==> config.mk <==
export PLATFORM = ihp-sg13g2
export DESIGN_NAME = ili9341_bus_writer
export DESIGN_NICKNAME = d
export VERILOG_FILES = /design/src/rtl/ili9341_defs.sv /design/src/rtl/sync_fifo.sv /design/src/rtl/ili9341_bus_writer.sv
export SDC_FILE = /design/constraint.sdc
export NUM_CORES = 1
export LEC_CHECK = 0
export ABC_CLOCK_PERIOD_IN_PS = 3430
export CAP_MARGIN = 20
export CELL_PAD_IN_SITES_DETAIL_PLACEMENT = 1
export CELL_PAD_IN_SITES_GLOBAL_PLACEMENT = 2
export CORE_UTILIZATION = 49
export CTS_CLUSTER_SIZE = 7
export DETAILED_ROUTE_END_ITERATION = 10
export DONT_BUFFER_PORTS = 1
export PLACE_DENSITY_LB_ADDON = 0.1
export SYNTH_ARGS = -nofsm -noshare
export SYNTH_HDL_FRONTEND = slang
export SYNTH_HIERARCHICAL = 1
export SYNTH_SLANG_ARGS = --single-unit
==> constraint.sdc <==
create_clock -name in_clk -period 3.43 [get_ports in_clk]
set_clock_uncertainty 0.1 [all_clocks]
set_input_delay 0.5145 -clock in_clk [delete_from_list [all_inputs] [get_ports in_clk]]
set_output_delay 0.5145 -clock in_clk [all_outputs]
set_load 0.05 [all_outputs]
==> src/rtl/ili9341_defs.sv <==
// Shared definitions for the ILI9341 8080-I write path: DCX levels,
// writer FSM states, FIFO entry layout and the panel command opcodes.
package ili9341_defs;

   localparam logic CD_CMD  = 1'b0;
   localparam logic CD_DATA = 1'b1;

   localparam logic [7:0] CMD_SWRESET = 8'h01;
   localparam logic [7:0] CMD_SLPOUT  = 8'h11;
   localparam logic [7:0] CMD_DISPON  = 8'h29;
   localparam logic [7:0] CMD_CASET   = 8'h2A;
   localparam logic [7:0] CMD_PASET   = 8'h2B;
   localparam logic [7:0] CMD_RAMWR   = 8'h2C;
   localparam logic [7:0] CMD_PIXFMT  = 8'h3A;

   typedef enum logic [2:0] {
      ST_IDLE,
      ST_SETUP,
      ST_WR_LOW,
      ST_WR_HIGH,
      ST_WAIT,
      ST_HOLD
   } state_t;

   typedef struct packed {
      logic       cd;
      logic       last;
      logic [7:0] data;
   } fifo_entry_t;

   // Largest of the four phase lengths; sizes the shared phase counter.
   function automatic int max_of4(input int a, input int b, input int c, input int d);
      int m;
      m = a;
      if (b > m) m = b;
      if (c > m) m = c;
      if (d > m) m = d;
      return m;
   endfunction

endpackage

==> src/rtl/sync_fifo.sv <==
// Single-clock FIFO with registered full/empty flags. Read data is the
// current head entry, valid whenever empty is low.
module sync_fifo #(
   parameter int WIDTH = 10,
   parameter int DEPTH = 4
) (
   input  logic             clk,
   input  logic             rst,
   input  logic             push,
   input  logic [WIDTH-1:0] wdata,
   input  logic             pop,
   output logic [WIDTH-1:0] rdata,
   output logic             full,
   output logic             empty
);

   localparam int AW = (DEPTH > 1) ? $clog2(DEPTH) : 1;

   logic [WIDTH-1:0] mem [DEPTH];
   logic [AW-1:0]    wr_ptr;
   logic [AW-1:0]    rd_ptr;
   logic [AW:0]      count;
   logic [AW:0]      count_next;
   logic             do_push;
   logic             do_pop;

   assign do_push = push && !full;
   assign do_pop  = pop && !empty;
   assign rdata   = mem[rd_ptr];

   // Occupancy after this cycle's push/pop, used to register the flags.
   always_comb begin
      count_next = count + {{AW{1'b0}}, do_push} - {{AW{1'b0}}, do_pop};
   end

   // Storage array; contents need no reset since empty guards the head.
   always_ff @(posedge clk) begin
      if (do_push) mem[wr_ptr] <= wdata;
   end

   // Pointers, occupancy and registered flags.
   always_ff @(posedge clk) begin
      if (rst) begin
         wr_ptr <= '0;
         rd_ptr <= '0;
         count  <= '0;
         full   <= 1'b0;
         empty  <= 1'b1;
      end else begin
         if (do_push) wr_ptr <= wr_ptr + AW'(1);
         if (do_pop)  rd_ptr <= rd_ptr + AW'(1);
         count <= count_next;
         full  <= (count_next == (AW+1)'(DEPTH));
         empty <= (count_next == '0);
      end
   end

endmodule

==> src/rtl/ili9341_bus_writer.sv <==
// 8080-I 8-bit write engine: bytes queued through a small FIFO are played
// out on CSX/DCX/WRX/D[7:0] with programmable setup, strobe and hold phases.
module ili9341_bus_writer
   import ili9341_defs::*;
#(
   parameter int FIFO_DEPTH      = 4,
   parameter int CS_SETUP_CYCLES = 1,
   parameter int WR_LOW_CYCLES   = 1,
   parameter int WR_HIGH_CYCLES  = 1,
   parameter int CS_HOLD_CYCLES  = 1
) (
   input  logic       in_clk,
   input  logic       in_rst,
   input  logic       in_valid,
   output logic       in_ready,
   input  logic [7:0] in_byte,
   input  logic       in_cd,
   input  logic       in_last,
   output logic       out_rd,
   output logic       out_wr,
   output logic       out_cd,
   output logic       out_cs,
   output logic [7:0] out_data,
   output logic       out_busy
);

   localparam int MAX_T = max_of4(CS_SETUP_CYCLES, WR_LOW_CYCLES, WR_HIGH_CYCLES, CS_HOLD_CYCLES);
   localparam int CW    = $clog2(MAX_T) + 1;

   state_t          state;
   state_t          state_next;
   logic [CW-1:0]   cnt;
   logic [CW-1:0]   cnt_next;
   logic            phase_done;
   logic            pop;
   logic            last_r;
   logic            fifo_full;
   logic            fifo_empty;
   logic [9:0]      fifo_wdata;
   logic [9:0]      fifo_rdata;
   fifo_entry_t     head;

   assign in_ready   = !fifo_full;
   assign out_rd     = 1'b1;
   assign out_busy   = (state != ST_IDLE) || !fifo_empty;
   assign fifo_wdata = {in_cd, in_last, in_byte};
   assign head       = fifo_rdata;
   assign phase_done = (cnt == '0);

   sync_fifo #(
      .WIDTH ($bits(fifo_entry_t)),
      .DEPTH (FIFO_DEPTH)
   ) u_fifo (
      .clk   (in_clk),
      .rst   (in_rst),
      .push  (in_valid),
      .wdata (fifo_wdata),
      .pop   (pop),
      .rdata (fifo_rdata),
      .full  (fifo_full),
      .empty (fifo_empty)
   );

   // Next state, FIFO pop and phase counter reload on every state change.
   always_comb begin
      state_next = state;
      pop        = 1'b0;
      cnt_next   = cnt;
      case (state)
         ST_IDLE: begin
            if (!fifo_empty) begin
               pop        = 1'b1;
               state_next = ST_SETUP;
            end
         end
         ST_SETUP: begin
            if (phase_done) state_next = ST_WR_LOW;
         end
         ST_WR_LOW: begin
            if (phase_done) state_next = ST_WR_HIGH;
         end
         ST_WR_HIGH: begin
            if (phase_done) begin
               if (last_r) begin
                  state_next = ST_HOLD;
               end else if (!fifo_empty) begin
                  pop        = 1'b1;
                  state_next = ST_WR_LOW;
               end else begin
                  state_next = ST_WAIT;
               end
            end
         end
         ST_WAIT: begin
            if (!fifo_empty) begin
               pop        = 1'b1;
               state_next = ST_WR_LOW;
            end
         end
         ST_HOLD: begin
            if (phase_done) state_next = ST_IDLE;
         end
         default: state_next = ST_IDLE;
      endcase

      if (state_next != state) begin
         case (state_next)
            ST_SETUP:   cnt_next = CW'(CS_SETUP_CYCLES - 1);
            ST_WR_LOW:  cnt_next = CW'(WR_LOW_CYCLES - 1);
            ST_WR_HIGH: cnt_next = CW'(WR_HIGH_CYCLES - 1);
            ST_HOLD:    cnt_next = CW'(CS_HOLD_CYCLES - 1);
            default:    cnt_next = '0;
         endcase
      end else if (!phase_done) begin
         cnt_next = cnt - CW'(1);
      end
   end

   // State and phase counter registers.
   always_ff @(posedge in_clk) begin
      if (in_rst) begin
         state <= ST_IDLE;
         cnt   <= '0;
      end else begin
         state <= state_next;
         cnt   <= cnt_next;
      end
   end

   // Panel pins registered from the next state so they line up with it;
   // data/cd only move on a pop, i.e. at SETUP entry or a WR fall.
   always_ff @(posedge in_clk) begin
      if (in_rst) begin
         out_cs   <= 1'b1;
         out_wr   <= 1'b1;
         out_cd   <= 1'b1;
         out_data <= 8'h00;
         last_r   <= 1'b0;
      end else begin
         out_cs <= (state_next == ST_IDLE);
         out_wr <= (state_next != ST_WR_LOW);
         if (pop) begin
            out_data <= head.data;
            out_cd   <= head.cd;
            last_r   <= head.last;
         end
      end
   end

endmodule

==> metrics, run 1 <==
status=finished with violations; failing checks=max-fanout violations; critical path's slowest cell=nand3_1; initial antenna violation count=0; top_reg_cell synth=dfrbpq_1; I/O pins=27; Synth top area share=57.0%; CP Buf/Inv Count=1; Routed WL per cell=25.0 um; GRT overflow=0; Die W=143 um; Leakage=306 nW; Max Slew Vio Count=0; commonest non-fill, non-tap cell in the layout=tiehi; most frequent cells in the layout=tiehi (68), dfrbpq_1 (67), mux2_1 (49); Crit path arrival time=about 1200 ps; Distinct cells, synth=36; die area=0.0206 mm2; Detailed Routing Iterations Pass 1=4; syn_area_per_cell=23.1 um2; RSZ-0062 raised after global routing=no; critical path cell sequence=buf_1 > nor2_1 > nand3_1; Worst slew margin=82.4%; Metal2 Usage GRT=16.1%; CTS root buffer=buf_4; share of cells above drive strength 1=roughly 7.6%; final setup vio count=0; grt Metal4 use=0%; Site Rows=28; FF-to-FF Start=state[2]; Starting Density=50.4%; top cells by area, synth=dfrbpq_1 (57%), mux2_1 (15%), mux4_1 (6.6%); Min Clock Period, post-route=roughly 1800 ps; # H-tree levels=4; Reg clk slew, reported paths=30 ps; Synth Instances=249; Worst EP required=2820 ps; setup TNS=0 ps; fin nets=346; MaxCap Viol Count=0; Num CTS Buffers=17; CP Capture Type=output port; CTS tree=built; DRC Markers=0; initial DRC count=106; antenna cells=0; Max Fclk=between 500 and 600 MHz; slowest cell delay on critical path=400 ps; crit path from=state[1]; clk sinks=67; Max FO, Critical Path=8; mapped cell area=0.00576 mm2; Hold Fails Final Rpt=0; ANT nets after route=0; PortBufs=0; Hold Path Class=primary input to register; number of global-route vias before repair=2,104; Longest Clk Path Bufs=2; Seq cells post-synth=67; GR peak layer=Metal2; area leader, netlist=dfrbpq_1; first-pass GRT wire length=13.7 mm; Tapcells=0; startpoint types=register; HP Start=in_rst; Tcrit/Tclk final=roughly 52%; critical path class=register to output port; post_cts resized=0; Max VDD drop=around 2.5 mV; Metal3 GRT Util=~10%; synthesis-to-finish area growth=15.1%; max-fanout violation count=1; PwrDens=350 mW/mm2; # hold bufs at CTS=0; Seq/Total Area, Yosys=a little under three fifths; dpl hpwl=6.13 mm; Core ar.=roughly 0.011 mm2; Yosys warnings=4; Clk Latency, worst-skew pair=approximately 330 ps; Die Ht=143 um; post-CTS setup buffer count=0; routability cong.=0.453; vias per cell=5.45; largest net degree at the start of global routing=38; number of placed cells counting well taps=314; Vias=1,876; all-layer global routing usage=under 10%; Least-Margin Pin Slew=between 400 and 500 ps; Top Family by Delay on Critical Path=simple AND/OR/NAND/NOR gates; Post-Layout Cell Count=344; overall routed net length=approximately 8.6 mm
==> metal layers <==
layer	wire, um	share of wire, %
Metal2	4790	56
Metal3	3760	44
Metal4	44	0.51
Metal5	0	0
==> flip-flops by register name (all words and copies together), names as in the netlist, named ones only <==
name           flops
last_r             1
u_fifo/count       3
state              3
cnt                1
out_cd             1
u_fifo/wr_ptr      2
out_cs             1
out_data           8
u_fifo/rd_ptr      2
out_wr             1
u_fifo/mem        40
u_fifo/full        1
u_fifo/empty       1
==> path summary, 6_finish.rpt <==
| kind | endpoint | slack (ps) | depth (start not counted) |
|---|---|---|---|
| max | out_busy | 1640 | 3 |
| min reg2reg | u_fifo/mem[2][4] | 220 | 1 |
| min | state[2] | 140 | 1 |
| max reg2reg | u_fifo/full | 1980 | 7 |
==> logic make-up after synthesis <==
family                 synth area share, %
AO/OA/AOI/OAI                         3.34
XOR/XNOR                              1.51
flip-flops                            57.0
multiplexers                          22.4
other                                0.378
buffers and inverters                 3.31
AND/OR/NAND/NOR                       12.1
==> stage by stage <==
step	instance area (um2)	util, %	total power [mW]	hold slack, ps	worst slack [ps]
6_report	6630	58.0	2.32	136	1640
5_1_grt	6630	58.0	2.42	125	1550
4_1_cts	6630	58.0	2.34	143	1620
3_5_place_dp	6170	54.0	1.74	211	1710
3_3_place_gp	6170	54.0	1.73	208	1690
2_1_floorplan	6240	-	1.68	199	2040
==> layout make-up <==
| cell class | count | area, um2 |
|---|---|---|
| clock buffers | 17 | 392 |
| clock inverters | 13 | 70.8 |
| flip-flops and latches | 67 | 3280 |
| tie cells | 69 | 501 |
| fillers | 693 | 4800 |
| inverters | 7 | 38.1 |
| repair buffers | 11 | 79.8 |
| multi-input cells | 160 | 2270 |
==> power by group <==
part / internal (mW) / switching, mW / total [mW]
clock network: 0.362 / 0.229 / 0.592
logic: 0.186 / 0.102 / 0.288
registers: 1.33 / 0.111 / 1.44
==> cells in the mapped netlist, types with 3 or more instances <==
| master | count |
|---|---|
| dfrbpq_1 | 67 |
| mux2_1 | 49 |
| nor2b_1 | 21 |
| nor2_1 | 17 |
| mux4_1 | 10 |
| inv_1 | 7 |
| buf_1 | 6 |
| nand2b_1 | 6 |
| o21ai_1 | 6 |
| a22oi_1 | 4 |
| and2_1 | 4 |
| nand3_1 | 4 |
| nor3_1 | 4 |
| xnor2_1 | 4 |
| a21o_1 | 3 |
| a21oi_1 | 3 |
| buf_8 | 3 |
| nand4_1 | 3 |
| nor2b_2 | 3 |
| or2_1 | 3 |
No activity file was read; power rests on OpenSTA's default activity.
==> inputs of run 2 (changes only) <==
--- a/config.mk
+++ b/config.mk
@@ -5,11 +5,12 @@
 export SDC_FILE = /design/constraint.sdc
 export NUM_CORES = 1
 export LEC_CHECK = 0
-export ABC_CLOCK_PERIOD_IN_PS = 3430
+export ABC_AREA = 1
+export ABC_CLOCK_PERIOD_IN_PS = 1900
 export CAP_MARGIN = 20
 export CELL_PAD_IN_SITES_DETAIL_PLACEMENT = 1
 export CELL_PAD_IN_SITES_GLOBAL_PLACEMENT = 2
-export CORE_UTILIZATION = 49
+export CORE_UTILIZATION = 41
 export CTS_CLUSTER_SIZE = 7
 export DETAILED_ROUTE_END_ITERATION = 10
 export DONT_BUFFER_PORTS = 1
==> constraint.sdc (replaced) <==
create_clock -name in_clk -period 1.9 [get_ports in_clk]
set_clock_uncertainty 0.1 [all_clocks]
set_input_delay 0.285 -clock in_clk [delete_from_list [all_inputs] [get_ports in_clk]]
set_output_delay 0.285 -clock in_clk [all_outputs]
set_load 0.05 [all_outputs]
==> run 2 against run 1 <==
Compared with the run above:
- total power grew 130%
- the flow still finishes with violations (max-fanout violations)
- critical path depth grew 9
- first-iteration DRC count shrank 15%
- wire length grew 17%
- synthesized cell count grew 50%
- clock-buffer cell count is the same
- critical path type is now register to register
- global-route usage shrank 0.055 points
- utilization shrank 9.1 points
- via count grew 32%
==> metrics, run 2 <==
overall routed net length=between 10 and 15 mm; clk sinks=67; Crit path arrival time=between 1500 and 2000 ps; Core ar.=0.0138 mm2; most frequent cells in the layout=nand2_1 (102), tiehi (68), dfrbpq_1 (67); Longest Clk Path Bufs=2; DR WL Metal4=15 um; Worst slew margin=87.8%; Seq/Total Area, Yosys=56.8%; area leader, netlist=dfrbpq_1; die area=between 0.02 and 0.025 mm2; fin nets=~480; Max FO, Critical Path=5; Clk Latency, worst-skew pair=330 ps; Synth Instances=373; Num CTS Buffers=17; count leader, synth=nand2_1; MaxCap Viol Count=0; Die W=154 um; Site Rows=31; Synth top cells by count=nand2_1 (102), dfrbpq_1 (67), o21ai_1 (41); Clock Power Share=between 20% and 30%; Leakage=422 nW; I/O pins=27; antenna cells=0; final setup vio count=0; max-fanout violation count=1; max reg flops=40; GRT overflow=0; synthesis-to-finish area growth=17.2%; slowest cell delay on critical path=about 220 ps; worst setup margin=between 200 and 300 ps; Distinct cells, synth=24; syn_area_per_cell=15.5 um2; dpl hpwl=roughly 7.7 mm; # hold bufs at CTS=1; Max VDD drop=11.7 mV; vias per cell=approximately 5.2; critical path cell sequence=inv_1 > nand3_1 > nand2_1 > inv_2 > nor2_2 > nand2_2 > xnor2_1 > nand2_2 > nand3_1 > nand2_1 > nor2b_2 > nor2b_2; biggest regs=u_fifo/mem x40, out_data x8; Starting Density=41.7%; Switching Share=28.2%; startpoint types=register; top cells by area, synth=dfrbpq_1 (57%), nand2_1 (13%), o21ai_1 (6.4%); share of cells above drive strength 1=under 10%; Tcrit/Tclk final=a little under nine tenths; all-layer global routing usage=6.21%; setup TNS=0 ps; initial DRC count=90; Worst EP required=2010 ps; Yosys warnings=4; post-CTS setup buffer count=0; number of global-route vias before repair=between 2k and 3k; CTS tree=built; initial antenna violation count=0; Seq pwr share=roughly 57%; Max Slew Vio Count=0; DRC Markers=0; first-pass GRT wire length=16.6 mm; Least-Margin Pin Slew=about 310 ps; critical path's slowest cell=dfrbpq_1; Hold Path Class=primary input to register; # H-tree levels=4; Final Core Density=48.9%; Die Ht=154 um; Max Fclk=between 600 and 700 MHz; CTS root buffer=buf_4; post_cts resized=0; Reg clk slew, reported paths=about 30 ps; Synth top area share=56.8%; largest net degree at the start of global routing=17; DRT Metal2 WL=around 5.6 mm; Switching Power=1.47 mW; Tapcells=0; Vias=roughly 2.5k; mapped cell area=0.00578 mm2; Hold Fails Final Rpt=0; routed wl Metal3=4.50 mm; Routed WL per cell=21.2 um; Comb pwr share=22.5%; status=finished with violations; Biggest register=u_fifo/mem; CP Capture Type=register; failing checks=max-fanout violations; routability cong.=0.452; commonest non-fill, non-tap cell in the layout=nand2_1; RSZ-0062 raised after global routing=no; PwrDens=774 mW/mm2; top_reg_cell synth=dfrbpq_1; Seq cells post-synth=67; PortBufs=0; Detailed Routing Iterations Pass 1=3; critical path class=register to register; Min Clock Period, post-route=1630 ps; Power Internal=3.76 mW; ANT nets after route=0; Post-Place Setup Slack=286 ps
run 2: changes by cell type after synthesis, moves of 7 or more:
cell     previous run  this run
a21oi_1             3        26
buf_1               6        14
inv_1               7        29
mux2_1             49         0
mux4_1             10         0
nand2_1             2       102
nand3_1             4        11
nor2_1             17        30
nor2b_1            21         2
o21ai_1             6        41
run 2: area by class of cell:
type,instances,area (um2)
Fill cell,998,7070
Sequential cell,67,3280
Inverter,35,205
Clock inverter,13,70.8
Tie cell,69,501
Timing Repair Buffer,23,183
Clock buffer,17,392
Multi-Input combinational cell,251,2130
run 2: kinds of logic (layout without fill, tap and decap cells):
kind of cell           after synthesis  after routing  synth area share (%)
XOR/XNOR                             4              4                  1.01
AND/OR/NAND/NOR                    170            170                  23.5
AO/OA/AOI/OAI                       77             77                  12.4
flip-flops                          67             67                  56.8
other                                3             69                 0.377
buffers and inverters               52             88                  5.88
run 2: final timing paths:
check / startpoint / endpoint / slack, ps / cells past startpoint
worst max-delay path: u_fifo/empty / u_fifo/empty / 270 / 12
worst min-delay path: in_rst / u_fifo/full / 10 / 3
worst max register to register: u_fifo/empty / u_fifo/empty / 270 / 12
worst min register to register: u_fifo/mem[2][7] / u_fifo/mem[2][7] / 190 / 2
run 2: worst max-delay path, delay by kind of cell, from the launching register on:
family	cells	cell delay, ps
buffers and inverters	2	130
XOR/XNOR	1	120
flip-flops	1	220
AND/OR/NAND/NOR	9	940
run 2: power by group through the flow:
stage	Combinational [mW]	Sequential, mW	Clock [mW]
floorplan	0.924	2.95	0
global placement	1.15	3.02	0
detailed placement	1.19	3.03	0
CTS	1.20	3.01	1.09
global route	1.38	3.05	1.16
finish	1.18	3.00	1.06
run 2: through the flow:
step / cells / area (um2) / hold slack, ps / total power [mW]
global placement: 442 / 6270 / 178 / 4.17
CTS: 473 / 6750 / 3.17 / 5.30
global route: 475 / 6770 / 2.82 / 5.58
finish: 475 / 6770 / 13.8 / 5.24
detailed placement: 442 / 6270 / 182 / 4.22
floorplan: 439 / 6250 / 168 / 3.88
run 2: layer usage:
metal   GRT usage [%]  vias to the layer above  part of all wire, %
Metal5              0                        -                    0
Metal3           9.85                        4                   45
Metal1              -                     1376                    -
Metal2           15.7                     1103                   55
Metal4              0                        0                 0.15
==> inputs of run 3 (changes only) <==
--- a/config.mk
+++ b/config.mk
@@ -6,14 +6,15 @@
 export NUM_CORES = 1
 export LEC_CHECK = 0
 export ABC_AREA = 1
-export ABC_CLOCK_PERIOD_IN_PS = 1900
+export ABC_CLOCK_PERIOD_IN_PS = 1950
 export CAP_MARGIN = 20
 export CELL_PAD_IN_SITES_DETAIL_PLACEMENT = 1
 export CELL_PAD_IN_SITES_GLOBAL_PLACEMENT = 2
-export CORE_UTILIZATION = 41
+export CORE_UTILIZATION = 44
 export CTS_CLUSTER_SIZE = 7
 export DETAILED_ROUTE_END_ITERATION = 10
 export DONT_BUFFER_PORTS = 1
+export MAX_ROUTING_LAYER = Metal4
 export PLACE_DENSITY_LB_ADDON = 0.1
 export SYNTH_ARGS = -nofsm -noshare
 export SYNTH_HDL_FRONTEND = slang
==> constraint.sdc (replaced) <==
create_clock -name in_clk -period 1.95 [get_ports in_clk]
set_clock_uncertainty 0.1 [all_clocks]
set_input_delay 0.2925 -clock in_clk [delete_from_list [all_inputs] [get_ports in_clk]]
set_output_delay 0.2925 -clock in_clk [all_outputs]
set_load 0.05 [all_outputs]
==> run 3 against run 2 <==
Compared with the run above:
- the flow still finishes with violations (max-fanout violations)
- wire length down 0.26%
- clock-buffer cell count unchanged
- maximum frequency up 1.7%
- non-clock buffer count unchanged
- first-iteration DRC count up 13%
==> metrics, run 3 (synthesis results as in run 2) <==
initial antenna violation count=0; Die Ht=between 100 and 150 um; Core ar.=0.0125 mm2; Routed WL per cell=21.2 um; Biggest register=u_fifo/mem; hold_ws=30.0 ps; area of placed instances=0.00626 mm2; fin nets=477; Worst EP required=2060 ps; biggest regs=u_fifo/mem x40, out_data x8; die area=0.0224 mm2; antenna cells=0; number of placed cells counting well taps=441; Max Slew Vio Count=0; first-pass GRT wire length=16.5 mm; Site Rows=29; max-fanout violation count=1; FF-to-FF Start=state[1]; worst reg2reg path depth=13; Hold Fails Final Rpt=0; crit path from=state[1]; final setup vio count=0; Least-Margin Pin Slew=approximately 350 ps; setup TNS=0 ps; overall routed net length=10.0 mm; Reg area=0.00328 mm2; CTS root buffer=buf_4; GRT overflow=0; Tapcells=0; startpoint types=register; PwrDens=754 mW/mm2; # hold bufs at CTS=2; RSZ-0062 raised after global routing=no; Vias=2,505; Longest Clk Path Bufs=2; Min Clock Period, post-route=approximately 1600 ps; Crit path arrival time=1710 ps; Max VDD drop=8.58 mV; Reg clk slew, reported paths=30 ps; CP Capture Type=register; I/O pins=27; synthesis-to-finish area growth=17.2%; R2R setup slack=350 ps; all-layer global routing usage=9.13%; Die W=150 um; dpl hpwl=7.53 mm; commonest non-fill, non-tap cell in the layout=nand2_1; ANT nets after route=0; largest net degree at the start of global routing=17; post_cts resized=0; clk sinks=67; Hold Path Class=primary input to register; Worst slew margin=86.0%; DRC Markers=0; PortBufs=0; vias per cell=5.27; Detailed Routing Iterations Pass 1=4; fill cell count=just under 900; Max FO, Critical Path=6; area of the multi-input gates=between 0.002 and 0.0025 mm2; failing checks=max-fanout violations; max reg flops=40; # H-tree levels=4; Num CTS Buffers=17; CTS tree=built; Leakage=between 300 and 400 nW; most frequent cells in the layout=nand2_1 (102), tiehi (68), dfrbpq_1 (67); number of global-route vias before repair=2,731; MaxCap Viol Count=0; critical path class=register to register; routability cong.=roughly 0.57; cell area after layout=0.00677 mm2; reg2reg end=u_fifo/empty; post-CTS setup buffer count=0; Post-Layout Cell Count=475; CP endpoint=u_fifo/empty; Starting Density=46.1%; Max Fclk=625 MHz; status=finished with violations; Tcrit/Tclk final=82.1%; Clk Latency, worst-skew pair=330 ps; initial DRC count=approximately 100; share of cells above drive strength 1=7.16%
run 3: cell types whose count changed in the layout (fill, tap and decap cells not counted), sizes merged:
cell,delta
buf,-1
dlygate4sd3,+1
run 3: worst min-delay path by stage:
stage / slack, ps / cells past startpoint / endpoint / start
6_report: 30 / 2 / u_fifo/mem[1][1] / in_byte[1]
5_1_grt: 10 / 2 / u_fifo/mem[0][4] / in_byte[4]
4_1_cts: 20 / 2 / u_fifo/mem[3][6] / in_byte[6]
3_5_place_dp: 180 / 2 / u_fifo/mem[3][6] / u_fifo/mem[3][6]
3_3_place_gp: 180 / 2 / u_fifo/mem[0][6] / u_fifo/mem[0][6]
2_1_floorplan: 170 / 2 / u_fifo/mem[0][0] / u_fifo/mem[0][0]
run 3: final cells by class:
class | count | area share (%)
flip-flops and latches | 67 | 48.5
multi-input cells | 251 | 31.5
tie cells | 69 | 7.40
clock buffers | 17 | 5.79
inverters | 35 | 3.03
repair buffers | 23 | 2.73
clock inverters | 13 | 1.05
run 3: critical path: stages, from the launching register on:
cell and delay, ps:
dfrbpq_1 250, inv_4 60, nor2_2 70, nand3_1 170, nand2_1 170, inv_2 50
nor2_2 80, nand2_2 100, xnor2_1 110, nand2_2 90, nand2_2 40, nand2_1 60
nand2_1 40, nor2b_2 90
run 3: per-stage QoR:
step	setup slack [ps]	power (mW)	utilization, %
5_1_grt	160	5.43	54.0
6_report	349	5.10	54.0
2_1_floorplan	618	3.78	-
4_1_cts	347	5.16	53.9
3_3_place_gp	425	4.05	50.0
3_5_place_dp	370	4.09	50.0
run 3: metal layers:
metal,share of wire (%),global-route usage (%),vias up,routed length (um)
Metal5,0,-,-,0
Metal4,1.0,0,0,100
Metal3,45,10.3,22,4480
Metal2,54,16.8,1102,5470
Metal1,-,-,1381,-
run 3: where the power goes:
group	total [mW]	switching (mW)	internal (mW)
combinational	1.14	0.718	0.424
clock	1.04	0.399	0.638
sequential	2.93	0.321	2.60
